`config.mk`:
```
export PLATFORM = ihp-sg13g2
export DESIGN_NAME = jt8255_fifo
export DESIGN_NICKNAME = d
export VERILOG_FILES = /design/src/rtl/jt8255_fifo.sv
export SDC_FILE = /design/constraint.sdc
export NUM_CORES = 1
export LEC_CHECK = 0
export BUFFER_PORTS_ARGS = -buffer_cell sg13g2_buf_4
export CORE_MARGIN = 35
export CORE_UTILIZATION = 65
export DETAILED_ROUTE_END_ITERATION = 10
export PLACE_DENSITY = 0.87
export SLEW_MARGIN = 20
export SYNTH_ARGS = -nofsm -noshare
export SYNTH_HDL_FRONTEND = slang
export SYNTH_SLANG_ARGS = --single-unit
```
`constraint.sdc`:
```
create_clock -name clk -period 3.85 [get_ports clk]
set_input_delay 0 -clock clk [delete_from_list [all_inputs] [get_ports clk]]
set_output_delay 0 -clock clk [all_outputs]
set_load 0.05 [all_outputs]
```
`src/rtl/jt8255_fifo.sv`:
```
// jt8255_fifo: parametrised 8255-style parallel port block.
// NP ports of DW bits; each port runs simple latched I/O (mode 0),
// strobed input (mode 1) or strobed output (mode 2) through a 2**FAW FIFO.
// CPU handshake: a write is taken when the write strobe is released
// (registered write 1 -> 0), using the address/data captured while it was
// asserted; a read updates dout every cycle it is asserted and pops the
// FIFO when it is released.
module jt8255_fifo #(
    parameter int DW  = 8,
    parameter int NP  = 2,
    parameter int FAW = 2
) (
    input  logic             clk,
    input  logic             rstn,
    input  logic [3:0]       addr,
    input  logic [DW-1:0]    din,
    output logic [DW-1:0]    dout,
    input  logic             rdn,
    input  logic             wrn,
    input  logic             csn,
    input  logic [NP*DW-1:0] port_din,
    output logic [NP*DW-1:0] port_dout,
    output logic [NP*DW-1:0] port_oe,
    input  logic [NP-1:0]    stbn,
    input  logic [NP-1:0]    ackn,
    output logic [NP-1:0]    ibf,
    output logic [NP-1:0]    obfn,
    output logic             intn
);
    localparam int D  = 1 << FAW;
    localparam int CW = FAW + 1;

    logic          rd, wr, rd_q, wr_q, wr_commit, rd_fall;
    logic [3:0]    addr_w, addr_r;
    logic [DW-1:0] din_w, rd_data;

    // per-port registers
    logic [DW-1:0]  dir   [NP];
    logic [DW-1:0]  latch [NP];
    logic [DW-1:0]  hold  [NP];
    logic [1:0]     mode  [NP];
    logic [FAW-1:0] rptr  [NP];
    logic [FAW-1:0] wptr  [NP];
    logic [CW-1:0]  cnt   [NP];
    logic [DW-1:0]  mem   [NP][D];
    logic [NP-1:0]  inte, ovf, stb_q, ack_q;

    // per-port decoded control
    logic [DW-1:0]  head  [NP];
    logic [NP-1:0]  m1, m2, empty, full, push, pop, do_push;
    logic [NP-1:0]  sel_data, sel_dir, sel_ctrl, sel_stat, sel_pop;
    logic [NP-1:0]  fifo_clr, ovf_clr, intr;

    assign rd        = ~rdn & ~csn;
    assign wr        = ~wrn & ~csn;
    assign wr_commit = wr_q & ~wr;
    assign rd_fall   = rd_q & ~rd;

    for (genvar p = 0; p < NP; p++) begin : g_port
        assign m1[p]    = (mode[p] == 2'd1);
        assign m2[p]    = (mode[p] == 2'd2);
        assign empty[p] = (cnt[p] == '0);
        assign full[p]  = (cnt[p] == CW'(D));
        assign head[p]  = mem[p][rptr[p]];

        assign sel_data[p] = wr_commit && (addr_w == {2'(p), 2'd0});
        assign sel_dir[p]  = wr_commit && (addr_w == {2'(p), 2'd1});
        assign sel_ctrl[p] = wr_commit && (addr_w == {2'(p), 2'd2});
        assign sel_stat[p] = wr_commit && (addr_w == {2'(p), 2'd3});
        assign sel_pop[p]  = rd_fall   && (addr_r == {2'(p), 2'd0});

        // pop is gated by !empty, so push+pop on an empty FIFO is push only
        assign push[p]    = m1[p] ? (stb_q[p] & ~stbn[p]) : (m2[p] & sel_data[p]);
        assign pop[p]     = ~empty[p] & (m1[p] ? sel_pop[p] : (m2[p] & ack_q[p] & ~ackn[p]));
        assign do_push[p] = push[p] & (~full[p] | pop[p]);
        assign fifo_clr[p] = sel_ctrl[p] & ((din_w[1:0] != mode[p]) | din_w[3]);
        assign ovf_clr[p]  = fifo_clr[p] | sel_stat[p];
        assign intr[p]     = inte[p] & (m1[p] ? ~empty[p] : (m2[p] & ~full[p]));

        assign port_dout[p*DW +: DW] = m2[p] ? (empty[p] ? hold[p] : head[p]) : latch[p];
        assign port_oe[p*DW +: DW]   = m1[p] ? '0 : (m2[p] ? '1 : ~dir[p]);
        assign ibf[p]  = m1[p] & ~empty[p];
        assign obfn[p] = ~(m2[p] & ~empty[p]);
    end

    // CPU read multiplexer; unmapped ports read as all ones
    always_comb begin
        rd_data = '1;
        for (int p = 0; p < NP; p++) begin
            if (addr[3:2] == 2'(p)) begin
                case (addr[1:0])
                    2'd0: begin
                        if (m1[p])      rd_data = empty[p] ? '1 : head[p];
                        else if (m2[p]) rd_data = port_dout[p*DW +: DW];
                        else rd_data = (dir[p] & port_din[p*DW +: DW]) | (~dir[p] & latch[p]);
                    end
                    2'd1: rd_data = dir[p];
                    2'd2: begin
                        rd_data      = '0;
                        rd_data[1:0] = mode[p];
                        rd_data[2]   = inte[p];
                    end
                    default: begin
                        rd_data      = '0;
                        rd_data[0]   = empty[p];
                        rd_data[1]   = full[p];
                        rd_data[2]   = ovf[p];
                        rd_data[3]   = inte[p];
                        rd_data[7:4] = 4'(cnt[p]);
                    end
                endcase
            end
        end
    end

    // bus edge tracking, register file, FIFO pointers and interrupt
    always_ff @(posedge clk) begin
        if (!rstn) begin
            rd_q   <= 1'b0;
            wr_q   <= 1'b0;
            addr_w <= '0;
            addr_r <= '0;
            din_w  <= '0;
            dout   <= '1;
            intn   <= 1'b1;
            stb_q  <= '1;
            ack_q  <= '1;
            inte   <= '0;
            ovf    <= '0;
            for (int p = 0; p < NP; p++) begin
                dir[p]   <= '1;
                latch[p] <= '1;
                hold[p]  <= '1;
                mode[p]  <= 2'd0;
                rptr[p]  <= '0;
                wptr[p]  <= '0;
                cnt[p]   <= '0;
            end
        end else begin
            rd_q  <= rd;
            wr_q  <= wr;
            stb_q <= stbn;
            ack_q <= ackn;
            intn  <= ~|intr;
            if (wr) begin
                addr_w <= addr;
                din_w  <= din;
            end
            if (rd) begin
                addr_r <= addr;
                dout   <= rd_data;
            end
            for (int p = 0; p < NP; p++) begin
                if (sel_data[p] && !m2[p]) latch[p] <= din_w;
                if (sel_dir[p])            dir[p]   <= din_w;
                if (sel_ctrl[p]) begin
                    mode[p] <= din_w[1:0];
                    inte[p] <= din_w[2];
                end
                if (fifo_clr[p]) begin
                    rptr[p] <= '0;
                    wptr[p] <= '0;
                    cnt[p]  <= '0;
                end else begin
                    if (do_push[p]) wptr[p] <= wptr[p] + FAW'(1);
                    if (pop[p]) begin
                        rptr[p] <= rptr[p] + FAW'(1);
                        hold[p] <= head[p];
                    end
                    cnt[p] <= cnt[p] + CW'(do_push[p]) - CW'(pop[p]);
                end
                if (ovf_clr[p])                 ovf[p] <= 1'b0;
                else if (push[p] && !do_push[p]) ovf[p] <= 1'b1;
            end
        end
    end

    // FIFO storage: strobed-in ports take pin data, strobed-out ports take CPU data
    always_ff @(posedge clk) begin
        for (int p = 0; p < NP; p++) begin
            if (rstn && do_push[p] && !fifo_clr[p])
                mem[p][wptr[p]] <= m1[p] ? port_din[p*DW +: DW] : din_w;
        end
    end
endmodule

```
# Word-level counts from Yosys, hierarchy flattened

Memory sizes are Yosys's and may differ from the RTL's.
Index checks and enable logic that the tools add are counted.

Bits in writable memories: 130
Bits of input ports: 37
Latch bits: 0
Memories kept: 8
Bits in read-only memories: 0
Logic and storage cells: 277
Bits in registers: 35
Output and inout bits: 45

Memories:

| memory          | depth | bits a word | rd ports | clocked after memory_dff | wr ports | line | RTL |
|---|---|---|---|---|---|---|---|
| mem             | 2     | 32          | 2        | 0                        | 2        | 45   | `logic [DW-1:0] mem [NP][D];` |
| dir             | 2     | 8           | 2        | 0                        | 2        | 38   | `logic [DW-1:0] dir [NP];` |
| hold            | 2     | 8           | 2        | 0                        | 2        | 40   | `logic [DW-1:0] hold [NP];` |
| latch           | 2     | 8           | 2        | 0                        | 2        | 39   | `logic [DW-1:0] latch [NP];` |
| cnt             | 2     | 3           | 2        | 0                        | 2        | 44   | `logic [CW-1:0] cnt [NP];` |
| mode            | 2     | 2           | 2        | 0                        | 2        | 41   | `logic [1:0] mode [NP];` |
| 2 more memories | n/a   | n/a         | n/a      | n/a                      | n/a      | n/a  |  |

Eq/ne operators: 19
Magnitude comparators: 6
$add $sub $neg: 8
Mux-type cells: 107
Shift-type cells: 0
Bitwise operators: 80
Reductions and logical operators: 36
Multipliers: 0
Divide/modulo/power cells: 0

Operator list:

| kind                                                      | number |
|---|---|
| 2-to-1 mux 8 bit                                          | 30 |
| 2-to-1 mux 32 bit                                         | 2 |
| 2-to-1 mux 1 bit                                          | 55 |
| case mux 8 bit (3 select lines)                           | 2 |
| AND 8 bit                                                 | 4 |
| binary-select mux 8 bit (select 2 bit)                    | 2 |
| demux 8 bit (select 2 bit)                                | 2 |
| AND 1 bit                                                 | 26 |
| OR 1 bit                                                  | 26 |
| == test 4 x 3 -> 1 bit (second input constant)            | 5 |
| logical AND 1 bit                                         | 20 |
| 2-to-1 mux 2 bit                                          | 10 |
| inverter 1 bit                                            | 16 |
| inverter 8 bit                                            | 2 |
| OR 8 bit                                                  | 2 |
| greater-or-equal comparator 3 bit (second input constant) | 4 |
| 2-to-1 mux 3 bit                                          | 4 |
| inverter 2 -> 3 bit                                       | 4 |
| adder 2 x 1 -> 2 bit (second input constant)              | 4 |
| == test 2 x 1 -> 1 bit (second input constant)            | 4 |
| == test 4 x 2 -> 1 bit (second input constant)            | 2 |
| logical NOT 4 bit                                         | 2 |
| logical NOT 1 bit                                         | 7 |
| adder 3 x 1 -> 3 bit                                      | 2 |
| other kinds (9)                                           | 19 |

# Logic depth before layout (Yosys ltp)

Gate-level depths: netlist of run 1.

Depth after elaboration: 14
Mapped depth: 10
Depth with buffers taken out: 6

# Worst setup path before layout of run 1

No wires, ideal clock.

Path type: reg2reg
From: register wr_q
To: memory mem[0][16] (netlist name)
Required time: 3.728 ns
Arrival time: 1.308 ns
Library setup time: 0.122 ns
Period minus slack after synthesis: 1.430 ns
Stages on the path, launching flop included: 11
Setup slack: 2.420 ns
Path through: dfrbpq_1 -> nor2b_1 -> buf_4 -> and3_1 -> a22oi_1 -> buf_2 -> a21o_1 -> buf_4 -> nor4_2 -> buf_2 -> mux2_1

RTL lines:

| element                | line | RTL |
|---|---|---|
| start, declared        | 33   | `logic rd, wr, rd_q, wr_q, wr_commit, rd_fall;` |
| start signal, assigned | 141  | `wr_q <= wr;` |
| end, declared          | 45   |  |

==> results.cfg, run 1 <==
[run_status]
status = finished with violations
violations = max-fanout violations

[global_routing]
grt_max_degree = 17
grtUsageTotal = 0.09452
overflow = 0
grt_pass1_vias = 8091
antenna_found_initial = 0
grt_pass1_wl_um = 59030

[clocking]
cts_made_buffers = 49
cts.sinks = 165
cts_tree = done
cts_max_level = 5
clk_pin_slew_worst_paths_ps = 30
clkLatencyLatePin_ps = 370
clk_path_buf_depth = 3
cts-root-buf = buf_8

[floorplanning]
initial_utilization = 0.6677
io_pins = 82
coreArea_mm2 = 0.02576
tap_cells = 0
row_count = 42
fp.dieArea_mm2 = 0.05413
die_w_um = 232.7
die_y_um = 232.7

[finish]
areaGrowthSynthToFinish_pct = 23.56
postLayoutCellArea_mm2 = 0.02125
fin_nets = 1312
final_cell_mix = dfrbpq_1 (165), tiehi (165), mux2_1 (138), a21oi_1 (90), buf_4 (81)
num_antenna_cells = 0
layout-drive-gt1-share = 0.1111

[route]
drtIter0Drc = 464
vias = 8081
drtAntennaViolNets = 0
firstDrtPassIters = 5
wl_metal2_um = 19340
wl_per_cell_um = 30.70
wl_metal4_um = 2092
wl_um = 39240
wl_metal3_um = 17740
vias_per_cell = 6.323
drc_errors = 0

[setup_path]
slowest_stage = nor4_1
reg2reg_slack_ps = 1500
arrival_ps = 2600
path_cells = nand2b_1 > nor3_1 > a21o_1 > o21ai_1 > nor4_1 > mux2_1
cp_max_fo = 8
path_class = register to register
worst-endpoint-required_ps = 4100
worstSetupEndpointType = register
cp_slowest_stage_delay_ps = 910
cp-start-kind = register

[sta]
fin_skew_ps = 6.302
fmax_mhz = 425.6
min_period_ps = 2350
worst_pin_slew_ps = 1112
setup_viol = 0
drv_fanout = 1
finalSetupTns_ps = 0
rsz0062_at_grt = no
maxSlewViolCount = 0
finalHoldViolations = 0
slew_headroom = 0.5565
period_share = 0.6103
setup_ws_ps = 1500

[run]
max-cap-violations = 0

[place]
detailed_place.area_mm2 = 0.01921
routabilityCongestion = 0.5193
hpwlAfterDp_um = 29630
place_ws_ps = 1552
io_buffers = 81

[power]
clkPwrFrac = 0.421
p_seq_frac = 0.530
power_mw = 4.292
power_frac_comb = 0.049
intPower_mw = 3.583
power_density_mw_per_mm2 = 202.0
p_leak_nw = 454.3
power.switching_mw = 0.7083
vdd_drop_max_v = 0.003943
switching_share = 0.1650

[synthesis]
syn_area_per_cell_um2 = 17.69
yosysUniqueCellTypes = 39
synth_cells = 972
synth_area_mm2 = 0.01720
ys_ff_latch = 165
yosysSeqAreaShare = 0.4700
ys.flop_type = dfrbpq_1
yosys_warnings = 1

[min_path]
hp-class = input port to register
## Yosys cell counts (2+ instances only)
cell / n / area (µm²)
and4_1: 2 / 29.03
xor2_1: 7 / 101.6
nand3_1: 12 / 108.9
a22oi_1: 4 / 43.39
and3_1: 3 / 38.10
a21o_1: 15 / 190.5
buf_1: 67 / 486.3
xnor2_1: 6 / 87.09
dfrbpq_1: 165 / 8083
nor2b_1: 21 / 190.5
buf_4: 4 / 58.06
mux4_1: 16 / 609.6
nand3b_1: 4 / 50.80
nand2_1: 74 / 537.1
nand2b_1: 48 / 435.5
nor3_1: 33 / 299.4
nor2_1: 62 / 450.0
nor2b_2: 2 / 25.40
o21ai_1: 66 / 598.8
buf_8: 5 / 117.9
inv_1: 22 / 119.8
mux2_1: 138 / 2504
a21oi_1: 90 / 816.5
and2_1: 25 / 226.8
nor4_2: 5 / 108.9
a221oi_1: 18 / 261.3
nor4_1: 8 / 87.09
nand4_1: 7 / 76.20
or3_1: 3 / 38.10
or2_1: 16 / 145.2
buf_2: 16 / 145.2
## per-stage QoR
| stage | util | hold WS (ps) | std cells |
|---|---|---|---|
| 6_report | 0.8250 | 11.36 | 1278 |
| 5_1_grt | 0.8250 | 1.556 | 1278 |
| 4_1_cts | 0.8250 | 1.307 | 1278 |
| 3_5_place_dp | 0.7458 | 175.1 | 1193 |
| 3_3_place_gp | 0.7458 | 165.5 | 1193 |
| 2_1_floorplan | - | 96.75 | 1136 |
## registers in the layout, summed over array words and instances (netlist names)
name / count
ack_q: 2
addr_r: 4
addr_w: 4
cnt: 6
din_w: 8
dir: 16
dout: 8
hold: 16
inte: 2
intn: 1
latch: 16
mem: 64
mode: 4
ovf: 2
rd_q: 1
rptr: 4
stb_q: 2
wptr: 4
wr_q: 1
## metal layers
layer / vias up / share of wire / global-route usage
Metal5: - / 0.0014 / 0
Metal4: 10 / 0.053 / 0.005170
Metal1: 3978 / - / -
Metal3: 331 / 0.45 / 0.1535
Metal2: 3762 / 0.49 / 0.2269
## critical path: cells and delay by family (launching register included)
kind / cells / cell delay [ps]
simple gates: 3 / 1330
mux: 1 / 320
compound gates: 2 / 360
flops: 1 / 220
## layout make-up
cell class | count | area, µm²
clock inverters | 5 | 27.22
tie cells | 165 | 1198
clock buffers | 49 | 1504
inverters | 23 | 127.0
fillers | 893 | 4509
repair buffers | 181 | 2183
multi-input cells | 690 | 8127
flip-flops and latches | 165 | 8083
## final timing paths
| path | depth (start not counted) | startpoint | to |
|---|---|---|---|
| setup / recovery | 6 | mode[0][3]$_DFFE_PP_ | mem[0][63]$_DFFE_PP_ |
| hold / removal | 3 | port_din[8] | mem[0][56]$_DFFE_PP_ |
| setup reg to reg | 6 | mode[0][3]$_DFFE_PP_ | mem[0][63]$_DFFE_PP_ |
| hold reg to reg | 1 | mem[0][18]$_DFFE_PP_ | mem[0][18]$_DFFE_PP_ |
## logic make-up (layout without fill, tap and decap cells)
family                 after synthesis  count (layout)  synth area share
AO/OA/AOI/OAI                      194             194            0.1119
XOR/XNOR                            13              13           0.01097
other                                1             165         0.0004220
buffers and inverters              116             258           0.05697
AND/OR/NAND/NOR                    329             329            0.1686
multiplexers                       154             154            0.1811
flip-flops                         165             165            0.4700
## timing repair
item / CTS / global route
setup buffers: 0 / 0
endpoints found under the hold margin: 40 / 0
hold buffers: 31 / 0
resized for setup: 0 / 0
## power groups by stage
stage          clock, mW  sequential [mW]  combinational, mW
6_report            1.81             2.28              0.210
5_1_grt             1.89             2.28              0.226
4_1_cts             1.81             2.28              0.202
3_5_place_dp           0             2.29              0.181
3_3_place_gp           0             2.29              0.178
2_1_floorplan          0             2.30              0.109
Power figures use the tool's default switching activity.
==> run 2: changes to the inputs <==
CORE_UTILIZATION = 60   (was 65)
PLACE_DENSITY = 0.81   (was 0.87)
clock period = 2.3 ns   (was 3.85 ns; I/O delays follow)
==> results.cfg, run 2 (synthesized netlist as in run 1, its figures left out) <==
[run_status]
status = finished with violations
violations = max-fanout violations

[clocking]
cts_made_buffers = 49
clk_path_buf_depth = 3
clk_pin_slew_worst_paths_ps = 30
clkLatencyLatePin_ps = 370
cts_tree = done
cts.sinks = 165
cts-root-buf = buf_8
cts_max_level = 5
postCtsSetupBuffers = 0

[power]
power.switching_mw = 1.173
power_density_mw_per_mm2 = 335.2
clkPwrFrac = 0.420
power_frac_comb = 0.049
power_mw = 7.173
switching_share = 0.1635
p_seq_frac = 0.531
vdd_drop_max_v = 0.007949
intPower_mw = 6.000
p_leak_nw = 572.8

[setup_path]
worst-endpoint-required_ps = 2540
cp_max_fo = 8
path_cells = nor2b_2 > nor2b_1 > a21oi_2 > a21o_1 > nor4_2 > mux2_1
cp_slowest_stage_delay_ps = 550
cp-start-kind = register
cp-startpoint = mode[0][0]$_DFFE_PP_
timing.rr.end = mem[0][0]$_DFFE_PP_
worstSetupEndpointType = register
arrival_ps = 2290
r2r-start = mode[0][0]$_DFFE_PP_
slowest_stage = nor4_2
crit_end = mem[0][0]$_DFFE_PP_
reg2reg_slack_ps = 260
path_class = register to register
reg2reg_depth = 6

[global_routing]
antenna_found_initial = 0
grt_pass1_vias = 7886
grt_pass1_wl_um = 58060
grtUsageTotal = 0.08763
grt_max_degree = 17
overflow = 0

[sta]
finalSetupTns_ps = 0
period_share = 0.8886
worst_pin_slew_ps = 650.2
maxSlewViolCount = 0
min_period_ps = 2044
fin_hold_ws_ps = 20.15
finalHoldViolations = 0
fin_skew_ps = 4.770
drv_fanout = 1
setup_viol = 0
fmax_mhz = 489.3
setup_ws_ps = 256.3
slew_headroom = 0.7407
rsz0062_at_grt = no

[place]
routabilityCongestion = 0.5448
io_buffers = 81
place_ws_ps = 7.508
dpl.cell_count = 1203
detailed_place.area_mm2 = 0.01928
hpwlAfterDp_um = 30110

[finish]
instances_no_fill = 1291
num_antenna_cells = 0
fin_util = 0.7616
final_cell_mix = dfrbpq_1 (165), tiehi (165), mux2_1 (138), a21oi_1 (90), buf_4 (81)
fin_nets = 1325
postLayoutCellArea_mm2 = 0.02140
largest_register_ffs = 64
layout-drive-gt1-share = 0.1123
areaGrowthSynthToFinish_pct = 24.46

[route]
drc_errors = 0
drtAntennaViolNets = 0
wl_per_cell_um = 29.98
wl_um = 38700
vias_per_cell = 6.139
drtIter0Drc = 508
firstDrtPassIters = 4
vias = 7926

[min_path]
hold-path-cell-count = 3
hp-class = input port to register

[floorplanning]
fp.dieArea_mm2 = 0.05726
die_w_um = 239.3
row_count = 44
initial_utilization = 0.6120
coreArea_mm2 = 0.02810
die_y_um = 239.3
tap_cells = 0
io_pins = 82

[run]
max-cap-violations = 0
## run 2: cell count changes in the layout (fill, tap and decap cells not counted), sizes merged
| cell | before | now |
|---|---|---|
| dlygate4sd3 | 31 | 34 |
| buf | 199 | 209 |
## run 2: final cells by class
cell class	instances	area, µm²
clock inverters	5	27.22
repair buffers	194	2304
multi-input cells	690	8159
inverters	23	127.0
fillers	1193	6699
clock buffers	49	1504
flip-flops and latches	165	8083
tie cells	165	1198
## run 2: worst min-delay path by stage
stage                       startpoint              endpoint
after global routing      port_din[14]  mem[0][62]$_DFFE_PP_
final                     port_din[14]  mem[0][38]$_DFFE_PP_
after global placement         stbn[0]   stb_q[0]$_SDFF_PN1_
after CTS                  port_din[3]  mem[0][19]$_DFFE_PP_
after detailed placement       stbn[0]   stb_q[0]$_SDFF_PN1_
after floorplan                ackn[0]   ack_q[0]$_SDFF_PN1_
## run 2: power groups by stage
stage	clock network, mW	registers [mW]	logic (mW)
after global placement	0	3.84	0.300
after floorplan	0	3.84	0.182
after detailed placement	0	3.84	0.304
after CTS	3.03	3.81	0.339
final	3.01	3.81	0.351
after global routing	3.15	3.81	0.379
## run 2: critical path, delay by kind of cell (launching register included)
family	cells	cell delay (ps)
compound gates	2	380
flops	1	260
mux	1	290
simple gates	3	980
## run 2: repair_timing
action | 4_1_cts | 5_1_grt
endpoints found under the setup margin | 1 | 16
hold buffers | 33 | 1
hold endpoints to repair | 44 | 1
gates resized for setup | 1 | 2
pin swaps | 0 | 0
## run 2: metal layers
layer	track usage	routed length (µm)
Metal5	0	97
Metal4	0.004018	1812
Metal3	0.1420	17460
Metal2	0.2113	19330
